[src/rtl/backprop_update.sv]
// Backward-pass neuron update: delta = (target - prediction) * f'(.), then streams w' = w + lr*delta*x.
// Narrowing clamps when BACKPROP_SATURATE_EN is defined, otherwise wraps to WIDTH bits.

package backprop_pkg;
  typedef enum logic [2:0] {
    ACT_STEP    = 3'd0,
    ACT_SIGMOID = 3'd1,
    ACT_TANH    = 3'd2,
    ACT_RELU    = 3'd3,
    ACT_LINEAR  = 3'd4
  } act_func;
endpackage

module backprop_update
  import backprop_pkg::*;
#(
  parameter int WIDTH    = 16,
  parameter int FRAC     = 8,
  parameter int N_INPUTS = 4
) (
  input  logic                    clk,
  input  logic                    rst,
  input  logic                    start_valid,
  output logic                    start_ready,
  input  act_func                 activation,
  input  logic signed [WIDTH-1:0] sum,
  input  logic signed [WIDTH-1:0] prediction,
  input  logic signed [WIDTH-1:0] target,
  input  logic signed [WIDTH-1:0] lr,
  input  logic                    x_valid,
  output logic                    x_ready,
  input  logic signed [WIDTH-1:0] x,
  input  logic signed [WIDTH-1:0] w_in,
  output logic                    w_valid,
  input  logic                    w_ready,
  output logic signed [WIDTH-1:0] w_out,
  output logic                    w_last,
  output logic signed [WIDTH-1:0] delta,
  output logic                    busy
);

`ifdef BACKPROP_SATURATE_EN
  localparam bit SAT = 1'b1;
`else
  localparam bit SAT = 1'b0;
`endif

  localparam int unsigned CW = $clog2(N_INPUTS + 1);
  localparam logic [CW-1:0] N_C    = CW'(N_INPUTS);
  localparam logic [CW-1:0] LAST_C = CW'(N_INPUTS - 1);

  localparam logic signed [WIDTH-1:0]   ONE  = WIDTH'(64'd1 << FRAC);
  localparam logic signed [WIDTH-1:0]   SMAX = {1'b0, {(WIDTH-1){1'b1}}};
  localparam logic signed [WIDTH-1:0]   SMIN = {1'b1, {(WIDTH-1){1'b0}}};
  localparam logic signed [2*WIDTH-1:0] PMAX = {{(WIDTH+1){1'b0}}, {(WIDTH-1){1'b1}}};
  localparam logic signed [2*WIDTH-1:0] PMIN = {{(WIDTH+1){1'b1}}, {(WIDTH-1){1'b0}}};
  localparam logic signed [2*WIDTH-1:0] RND  = (2*WIDTH)'(64'd1 << (FRAC - 1));

  typedef enum logic [2:0] {
    S_IDLE,
    S_DERIV,
    S_DELTA,
    S_SCALE,
    S_STREAM
  } state_t;

  state_t state, state_next;

  act_func                 act_r;
  logic signed [WIDTH-1:0] sum_r, pred_r, tgt_r, lr_r;
  logic signed [WIDTH-1:0] err_r, fp_r, g_r, fp_next;
  logic [CW-1:0]           in_cnt, out_cnt;
  logic                    accept, drain;

  function automatic logic signed [WIDTH-1:0] narrow_sum(input logic signed [WIDTH:0] s);
    if (SAT && (s[WIDTH] != s[WIDTH-1])) return s[WIDTH] ? SMIN : SMAX;
    return s[WIDTH-1:0];
  endfunction

  function automatic logic signed [WIDTH-1:0] narrow_prod(input logic signed [2*WIDTH-1:0] p);
    if (SAT && (p > PMAX)) return SMAX;
    if (SAT && (p < PMIN)) return SMIN;
    return p[WIDTH-1:0];
  endfunction

  function automatic logic signed [WIDTH-1:0] fx_add(input logic signed [WIDTH-1:0] a,
                                                     input logic signed [WIDTH-1:0] b);
    return narrow_sum({a[WIDTH-1], a} + {b[WIDTH-1], b});
  endfunction

  function automatic logic signed [WIDTH-1:0] fx_sub(input logic signed [WIDTH-1:0] a,
                                                     input logic signed [WIDTH-1:0] b);
    return narrow_sum({a[WIDTH-1], a} - {b[WIDTH-1], b});
  endfunction

  // Sign-extended operands make the 2W-bit modular product equal the signed product.
  function automatic logic signed [WIDTH-1:0] fx_mul(input logic signed [WIDTH-1:0] a,
                                                     input logic signed [WIDTH-1:0] b);
    logic [2*WIDTH-1:0]        ae, be;
    logic signed [2*WIDTH-1:0] p;
    ae = {{WIDTH{a[WIDTH-1]}}, a};
    be = {{WIDTH{b[WIDTH-1]}}, b};
    p  = $signed(ae * be) + RND;
    p  = p >>> FRAC;
    return narrow_prod(p);
  endfunction

  always_comb begin
    fp_next = ONE;
    case (act_r)
      ACT_SIGMOID: fp_next = fx_mul(pred_r, fx_sub(ONE, pred_r));
      ACT_TANH:    fp_next = fx_sub(ONE, fx_mul(pred_r, pred_r));
      ACT_RELU:    fp_next = (!sum_r[WIDTH-1] && (sum_r != '0)) ? ONE : '0;
      default:     fp_next = ONE;
    endcase
  end

  always_ff @(posedge clk or posedge rst) begin
    if (rst) state <= S_IDLE;
    else     state <= state_next;
  end

  always_comb begin
    state_next  = state;
    start_ready = 1'b0;
    busy        = 1'b1;
    x_ready     = 1'b0;
    accept      = 1'b0;
    drain       = 1'b0;
    case (state)
      S_IDLE: begin
        start_ready = 1'b1;
        busy        = 1'b0;
        if (start_valid) state_next = S_DERIV;
      end
      S_DERIV: state_next = S_DELTA;
      S_DELTA: state_next = S_SCALE;
      S_SCALE: state_next = S_STREAM;
      S_STREAM: begin
        x_ready = (in_cnt < N_C) && (!w_valid || w_ready);
        accept  = x_valid && x_ready;
        drain   = w_valid && w_ready;
        if (drain && (out_cnt == LAST_C)) state_next = S_IDLE;
      end
      default: state_next = S_IDLE;
    endcase
  end

  always_ff @(posedge clk or posedge rst) begin
    if (rst) begin
      act_r   <= ACT_STEP;
      sum_r   <= '0;
      pred_r  <= '0;
      tgt_r   <= '0;
      lr_r    <= '0;
      err_r   <= '0;
      fp_r    <= '0;
      g_r     <= '0;
      delta   <= '0;
      in_cnt  <= '0;
      out_cnt <= '0;
      w_out   <= '0;
      w_valid <= 1'b0;
      w_last  <= 1'b0;
    end else begin
      case (state)
        S_IDLE: begin
          if (start_valid) begin
            act_r  <= activation;
            sum_r  <= sum;
            pred_r <= prediction;
            tgt_r  <= target;
            lr_r   <= lr;
          end
        end
        S_DERIV: begin
          err_r <= fx_sub(tgt_r, pred_r);
          fp_r  <= fp_next;
        end
        S_DELTA: delta <= fx_mul(err_r, fp_r);
        S_SCALE: begin
          g_r     <= fx_mul(lr_r, delta);
          in_cnt  <= '0;
          out_cnt <= '0;
        end
        S_STREAM: begin
          // A new pair may load in the same cycle the previous output drains.
          if (accept) begin
            w_out   <= fx_add(w_in, fx_mul(g_r, x));
            w_valid <= 1'b1;
            w_last  <= (in_cnt == LAST_C);
            in_cnt  <= in_cnt + CW'(1);
          end else if (drain) begin
            w_valid <= 1'b0;
            w_last  <= 1'b0;
          end
          if (drain) out_cnt <= out_cnt + CW'(1);
        end
        default: ;
      endcase
    end
  end

endmodule

[config.mk]
export PLATFORM = ihp-sg13g2
export DESIGN_NAME = backprop_update
export DESIGN_NICKNAME = d
export VERILOG_FILES = /design/src/rtl/backprop_update.sv
export SDC_FILE = /design/constraint.sdc
export NUM_CORES = 2
export LEC_CHECK = 0
export BUFFER_PORTS_ARGS = -buffer_cell sg13g2_buf_2
export CAP_MARGIN = 20
export CORE_MARGIN = 24
export CORE_UTILIZATION = 60
export CTS_CLUSTER_DIAMETER = 150
export DETAILED_ROUTE_END_ITERATION = 7
export PLACE_DENSITY_LB_ADDON = 0.25
export SLEW_MARGIN = 10
export SYNTH_ARGS = -nofsm -noshare
export SYNTH_HDL_FRONTEND = slang
export SYNTH_SLANG_ARGS = --single-unit
[constraint.sdc]
create_clock -name clk -period 4.8 [get_ports clk]
set_clock_uncertainty 0.2 [all_clocks]
set_input_delay 0.24 -clock clk [delete_from_list [all_inputs] [get_ports clk]]
set_output_delay 0.24 -clock clk [all_outputs]
set_load 0.005 [all_outputs]
**Word-level counts from Yosys, hierarchy flattened**

Cells that the tools add are included.

- Bits in registers: 158
- Bits in latches: 0
- Memory bits (writable): 0
- Bits in read-only memories: 0
- Input port bits: 104
- Output and inout bits: 37
- Word-level logic and storage cells: 80
- Memories kept: 0

- Add/sub/neg operators: 11
- Multipliers: 5
- Divide/modulo/power cells: 0
- Order comparisons: 1
- Equality and inequality tests: 13
- Shift operators: 0
- Multiplexer cells: 17
- Bitwise gates (word level): 0
- Reductions and logical operators: 18

Operators with widths:

| operator | count |
|---|---|
| adder 24 x 9 -> 24 bit, second input constant | 5 |
| multiplier 16 x 16 -> 24 bit | 5 |
| one-hot mux 16 bit (3 select lines) | 1 |
| subtractor 10 x 16 -> 16 bit, first input constant | 2 |
| equality test 3 x 2 -> 1 bit, second input constant | 6 |
| adder 16 bit | 1 |
| nonzero test 16 bit | 1 |
| subtractor 16 bit | 1 |
| one-hot mux 3 bit (5 select lines) | 1 |
| 2-to-1 mux 3 bit | 4 |
| one-hot mux 3 bit (2 select lines) | 2 |
| AND reduction 2 bit | 6 |
| 2-to-1 mux 9 bit | 1 |
| 2-to-1 mux 1 bit | 8 |
| inequality test 2 bit, second input constant | 4 |
| adder 3 x 1 -> 3 bit, second input constant | 2 |
| equality test 3 x 1 -> 1 bit, second input constant | 2 |
| logical AND 1 bit | 5 |
| nonzero test 2 bit | 2 |
| equality test 3 bit, second input constant | 1 |
| logical NOT 3 bit | 1 |
| less-than comparator 3 bit, second input constant | 1 |
| logical NOT 1 bit | 2 |
| logical OR 1 bit | 1 |

**Depth between registers and ports, before layout**

- Depth in word-level cells: 7
- Gate-level depth with buffers: 39
- Depth with buffers taken out: 27

**Worst setup path after synthesis**

Ideal clock, no wire load.

- Path type: input-to-reg
- From: in x[1]
- To: reg w_out[15]
- Library setup time: 128 ps
- Arrival: 3841 ps
- Data required time: 4472 ps
- Path slack: 631 ps
- Stages: 35
- Buffers on the path: 8
- Cells stage by stage: buf_8 > nand2_1 > xnor2_1 > xnor2_1 > xnor2_1 > xor2_1 > buf_2 > mux2_1 > buf_2 > or4_1 > a221oi_1 > buf_1 > nor2_1 > o21ai_1 > nand2b_1 > and3_1 > buf_4 > nand4_1 > a221oi_1 > xnor2_1 > buf_4 > nor2_1 > o21ai_1 > buf_8 > a21oi_2 > o21ai_1 > buf_2 > a21oi_2 > o21ai_1 > a22oi_1 > and2_2 > a221oi_1 > nor3_1 > xnor2_1 > o21ai_1

- Longest elaborated chain between the ends: 3

RTL lines:

| element | line | RTL |
|---|---|---|
| start, declared | 32 | `input logic signed [WIDTH-1:0] x,` |
| multiplier 16 x 16 -> 24 bit | 103 | `p = $signed(ae * be) + RND;` |
| adder 24 x 9 -> 24 bit | 103 |  |
| adder 16 bit | 88 | `return narrow_sum({a[WIDTH-1], a} + {b[WIDTH-1], b});` |
| end signal, assigned | 189 | `w_out <= fx_add(w_in, fx_mul(g_r, x));` |
| end, declared | 36 | `output logic signed [WIDTH-1:0] w_out,` |

Every way passes these cells.
A chain may end at the register's enable or synchronous reset.

**Worst setup path after layout**

- From: reg pred_r[2]
- To: reg fp_r[15]

- Longest elaborated chain between the ends: 4
- Elaborated cells on any way between the ends: 7
- Those cells by class: add/sub: 4; mul: 2; mux: 1

RTL lines:

| element | line | RTL |
|---|---|---|
| start, declared | 70 | `logic signed [WIDTH-1:0] sum_r, pred_r, tgt_r, lr_r;` |
| start signal, assigned | 171 | `pred_r <= prediction;` |
| multiplier 16 x 16 -> 24 bit / subtractor 10 x 16 -> 16 bit (equally long branches) | 103, 93 |  |
| adder 24 x 9 -> 24 bit / multiplier 16 x 16 -> 24 bit (equally long branches) | 103 |  |
| subtractor 10 x 16 -> 16 bit / adder 24 x 9 -> 24 bit (equally long branches) | 93, 103 |  |
| one-hot mux 16 bit (3 select lines) * | 110 | `case (act_r)` |
| end signal, assigned | 178 | `fp_r <= fp_next;` |
| end, declared | 71 | `logic signed [WIDTH-1:0] err_r, fp_r, g_r, fp_next;` |

Mark *: on every way between the ends. The rest lies on a longest branch, timed or not.

==> reports/qor.json <==
{
  "clock_tree.buffer_depth": 3,
  "max-cap-violations": 0,
  "grt_first_pass_wirelength_um": 357000,
  "core.rowCount": 107,
  "vias_in_the_first_global_route": 54700,
  "i_o_pin_cnt": 141,
  "port-buffer-count": 140,
  "cts.sink_count": 158,
  "initial_utilization_pct": 60.4,
  "maxSlewHeadroom_pct": 63.4,
  "worst-endpoint-required_ps": 4780,
  "worst-path-buf-inv": 3,
  "grt_start_max_net_pins": 17,
  "route.vias.total": 60300,
  "fin_crit_share_pct": 97.0,
  "drt_wl_total_um": 234000,
  "cp_data_arrival_time_ps": 4630,
  "dpl_worst_slack_ps": -272,
  "yosysSeqAreaShare_pct": 7.79,
  "cp_max_fo": 8,
  "status": "complete, but fails checks",
  "grt_overflow_total": 0,
  "drt_drc_violations_left": 0,
  "die_height_um": 455,
  "netlist-cell-type-count": 39,
  "cts-buffers-inserted": 49,
  "syn-mean-instance-area_um2": 10.8,
  "gr-usage-all-layers_pct": 13.9,
  "syn_nets": 9280,
  "critPathLaunchType": "flop",
  "taps": 0,
  "failed_checks": "max-fanout violations",
  "metal4RoutedLength_um": 19800,
  "cp_top_family": "XOR/XNOR gates",
  "worst_hold_path_type": "in2reg",
  "achievable-frequency_mhz": 215,
  "worst-slew-pin-transition_ps": 918,
  "finalWorstPathRequiredPeriod_ps": 4660,
  "cts_tree": "done",
  "metal3RoutedLength_um": 100000,
  "yosys_warnings": 1,
  "synth_cells": 9176,
  "critical-path-max-stage-delay_ps": 330,
  "final_critical_path_setup_slack_ps": 145,
  "mostFrequentLayoutCell": "sg13g2_xnor2_1",
  "clock_tree.htree_level_count": 5,
  "finalMaxSlewViolations": 0,
  "place.gp.congestion": 0.573,
  "setup_viol": 0,
  "drtPass1Iterations": 5,
  "end_kind": "flop",
  "netlist_area_um2": 99400,
  "dp_hpwl_um": 193000,
  "layout_utilization_pct": 62.5,
  "final_layout_size_suffix_gt1_share_pct": 5.13,
  "hold_viol_final": 0,
  "metal2_length_um": 113000,
  "drv_fanout": 1,
  "ys_seq_elements": 158,
  "drt-wirelength-per-cell_um": 24.7,
  "syn_to_final_growth_pct": 3.34,
  "drt-initial-drc-count": 4641,
  "path_class": "reg2reg",
  "critical-path-top-cell-by-count": "sg13g2_xnor2_1",
  "synth_top_flop_cell": "sg13g2_dfrbpq_1",
  "most_frequent_cells_in_the_layout": "sg13g2_xnor2_1, sg13g2_nand2_1, sg13g2_o21ai_1, sg13g2_buf_1, sg13g2_nor2_1",
  "clkLatencyLatePin_ps": 330,
  "design.core.area_um2": 164000,
  "final_antenna_net_count": 0,
  "cts.root.buffer_cell": "sg13g2_buf_16",
  "die_w_um": 455,
  "path_clk_slew_ps": 20,
  "drt-vias-per-instance": 6.37,
  "crit_path_top_delay_cell": "sg13g2_xor2_1",
  "floorplan.die_area_um2": 207000,
  "finalNetCount": 9582,
  "antenna_found_initial": 1
}
[final cells by class]
type	instances	area [um2]
clock inverter	2	10.9
timing repair buffer	1272	10700
multi-input combinational	7769	80700
antenna	1	5.44
sequential	158	7770
clock buffer	49	2220
inverter	228	1250
fill	9354	61700
[stage by stage]
step           hold slack [ps]  cells  instance area [um2]  setup TNS (ps)
2_1_floorplan             69.9   9176                99400               0
3_3_place_gp              72.2   9130                97000            -208
3_5_place_dp              76.9   9130                97000            -730
4_1_cts                   6.71   9260               101000           -8.47
5_1_grt                   20.1   9478               103000            -325
6_report                  66.1   9479               103000               0
[path summary, 6_finish.rpt]
path | startpoint | end | slack, ps | depth (start not counted)
max | pred_r[2]$_DFFE_PP0P_ | fp_r[15]$_DFFE_PP0P_ | 140 | 26
min | w_in[3] | w_out[3]$_DFFE_PP0P_ | 70 | 4
max reg2reg | pred_r[2]$_DFFE_PP0P_ | fp_r[15]$_DFFE_PP0P_ | 140 | 26
min reg2reg | w_out[1]$_DFFE_PP0P_ | w_out[1]$_DFFE_PP0P_ | 80 | 2
max in group asynchronous | rst | pred_r[4]$_DFFE_PP0P_ | 2830 | 7
min in group asynchronous | rst | delta[1]$_DFFE_PP0P_ | 310 | 2
[what timing repair did]
action / in CTS / in global routing
cloned: 0 / 0
pin swaps: 5 / 188
setup buffers: 5 / 217
hold buffers: 74 / 1
setup endpoints to repair: 4 / 18
endpoints found under the hold margin: 75 / 1
resized for setup: 2 / 132
[kinds of logic after synthesis]
logic type,share of synthesized area (%)
compound gates,19.1
flops,7.79
xor+xnor,28.9
simple gates,30.5
mux,2.41
buf+inv,11.3
[registers in the layout, indices dropped and copies added (netlist names), 16 cells and up]
| signal | count |
|---|---|
| w_out | 16 |
| lr_r | 16 |
| err_r | 16 |
| sum_r | 16 |
| fp_r | 16 |
| g_r | 16 |
| delta | 16 |
| tgt_r | 16 |
| pred_r | 16 |
[worst reg2reg max path, stage delays in order (launching register included)]
cell and delay, ps:
sg13g2_dfrbpq_1 250, sg13g2_buf_2 140, sg13g2_buf_8 100, sg13g2_buf_2 150, sg13g2_xor2_1 330, sg13g2_xnor2_1 330, sg13g2_nand2_2 230, sg13g2_xnor2_1 190
sg13g2_xor2_1 160, sg13g2_xnor2_1 150, sg13g2_xor2_1 170, sg13g2_xnor2_1 180, sg13g2_xnor2_1 220, sg13g2_xnor2_1 170, sg13g2_or2_1 130, sg13g2_nand2_1 90
sg13g2_nor2_1 120, sg13g2_nand2_1 110, sg13g2_and2_1 90, sg13g2_o21ai_1 70, sg13g2_xnor2_1 210, sg13g2_or3_1 230, sg13g2_nor3_2 110, sg13g2_xnor2_1 90
sg13g2_xor2_1 110, sg13g2_a221oi_1 160, sg13g2_a21oi_2 50
[Yosys cell counts (158+ instances only)]
master | n | area (um2)
sg13g2_or2_1 | 227 | 2060
sg13g2_buf_1 | 636 | 4620
sg13g2_and2_1 | 260 | 2360
sg13g2_xor2_1 | 432 | 6270
sg13g2_a21oi_1 | 559 | 5070
sg13g2_nand3_1 | 214 | 1940
sg13g2_nor2_1 | 786 | 5700
sg13g2_nand2b_1 | 207 | 1880
sg13g2_inv_1 | 225 | 1220
sg13g2_buf_2 | 193 | 1750
sg13g2_a21o_1 | 163 | 2070
sg13g2_nand2_1 | 1510 | 11000
sg13g2_xnor2_1 | 1548 | 22500
sg13g2_dfrbpq_1 | 158 | 7740
sg13g2_o21ai_1 | 970 | 8800
sg13g2_a22oi_1 | 161 | 1750
[metal layers]
metal | GRT usage (%) | share of wire [%] | vias up
Metal1 | - | - | 30300
Metal3 | 22.0 | 43 | 2784
Metal5 | 0.0146 | 0.27 | -
Metal2 | 34.2 | 48 | 27200
Metal4 | 0.761 | 8.4 | 97
Power is not shown: default switching activity piles up to over one toggle a cycle in this logic, so the estimate is an artifact.
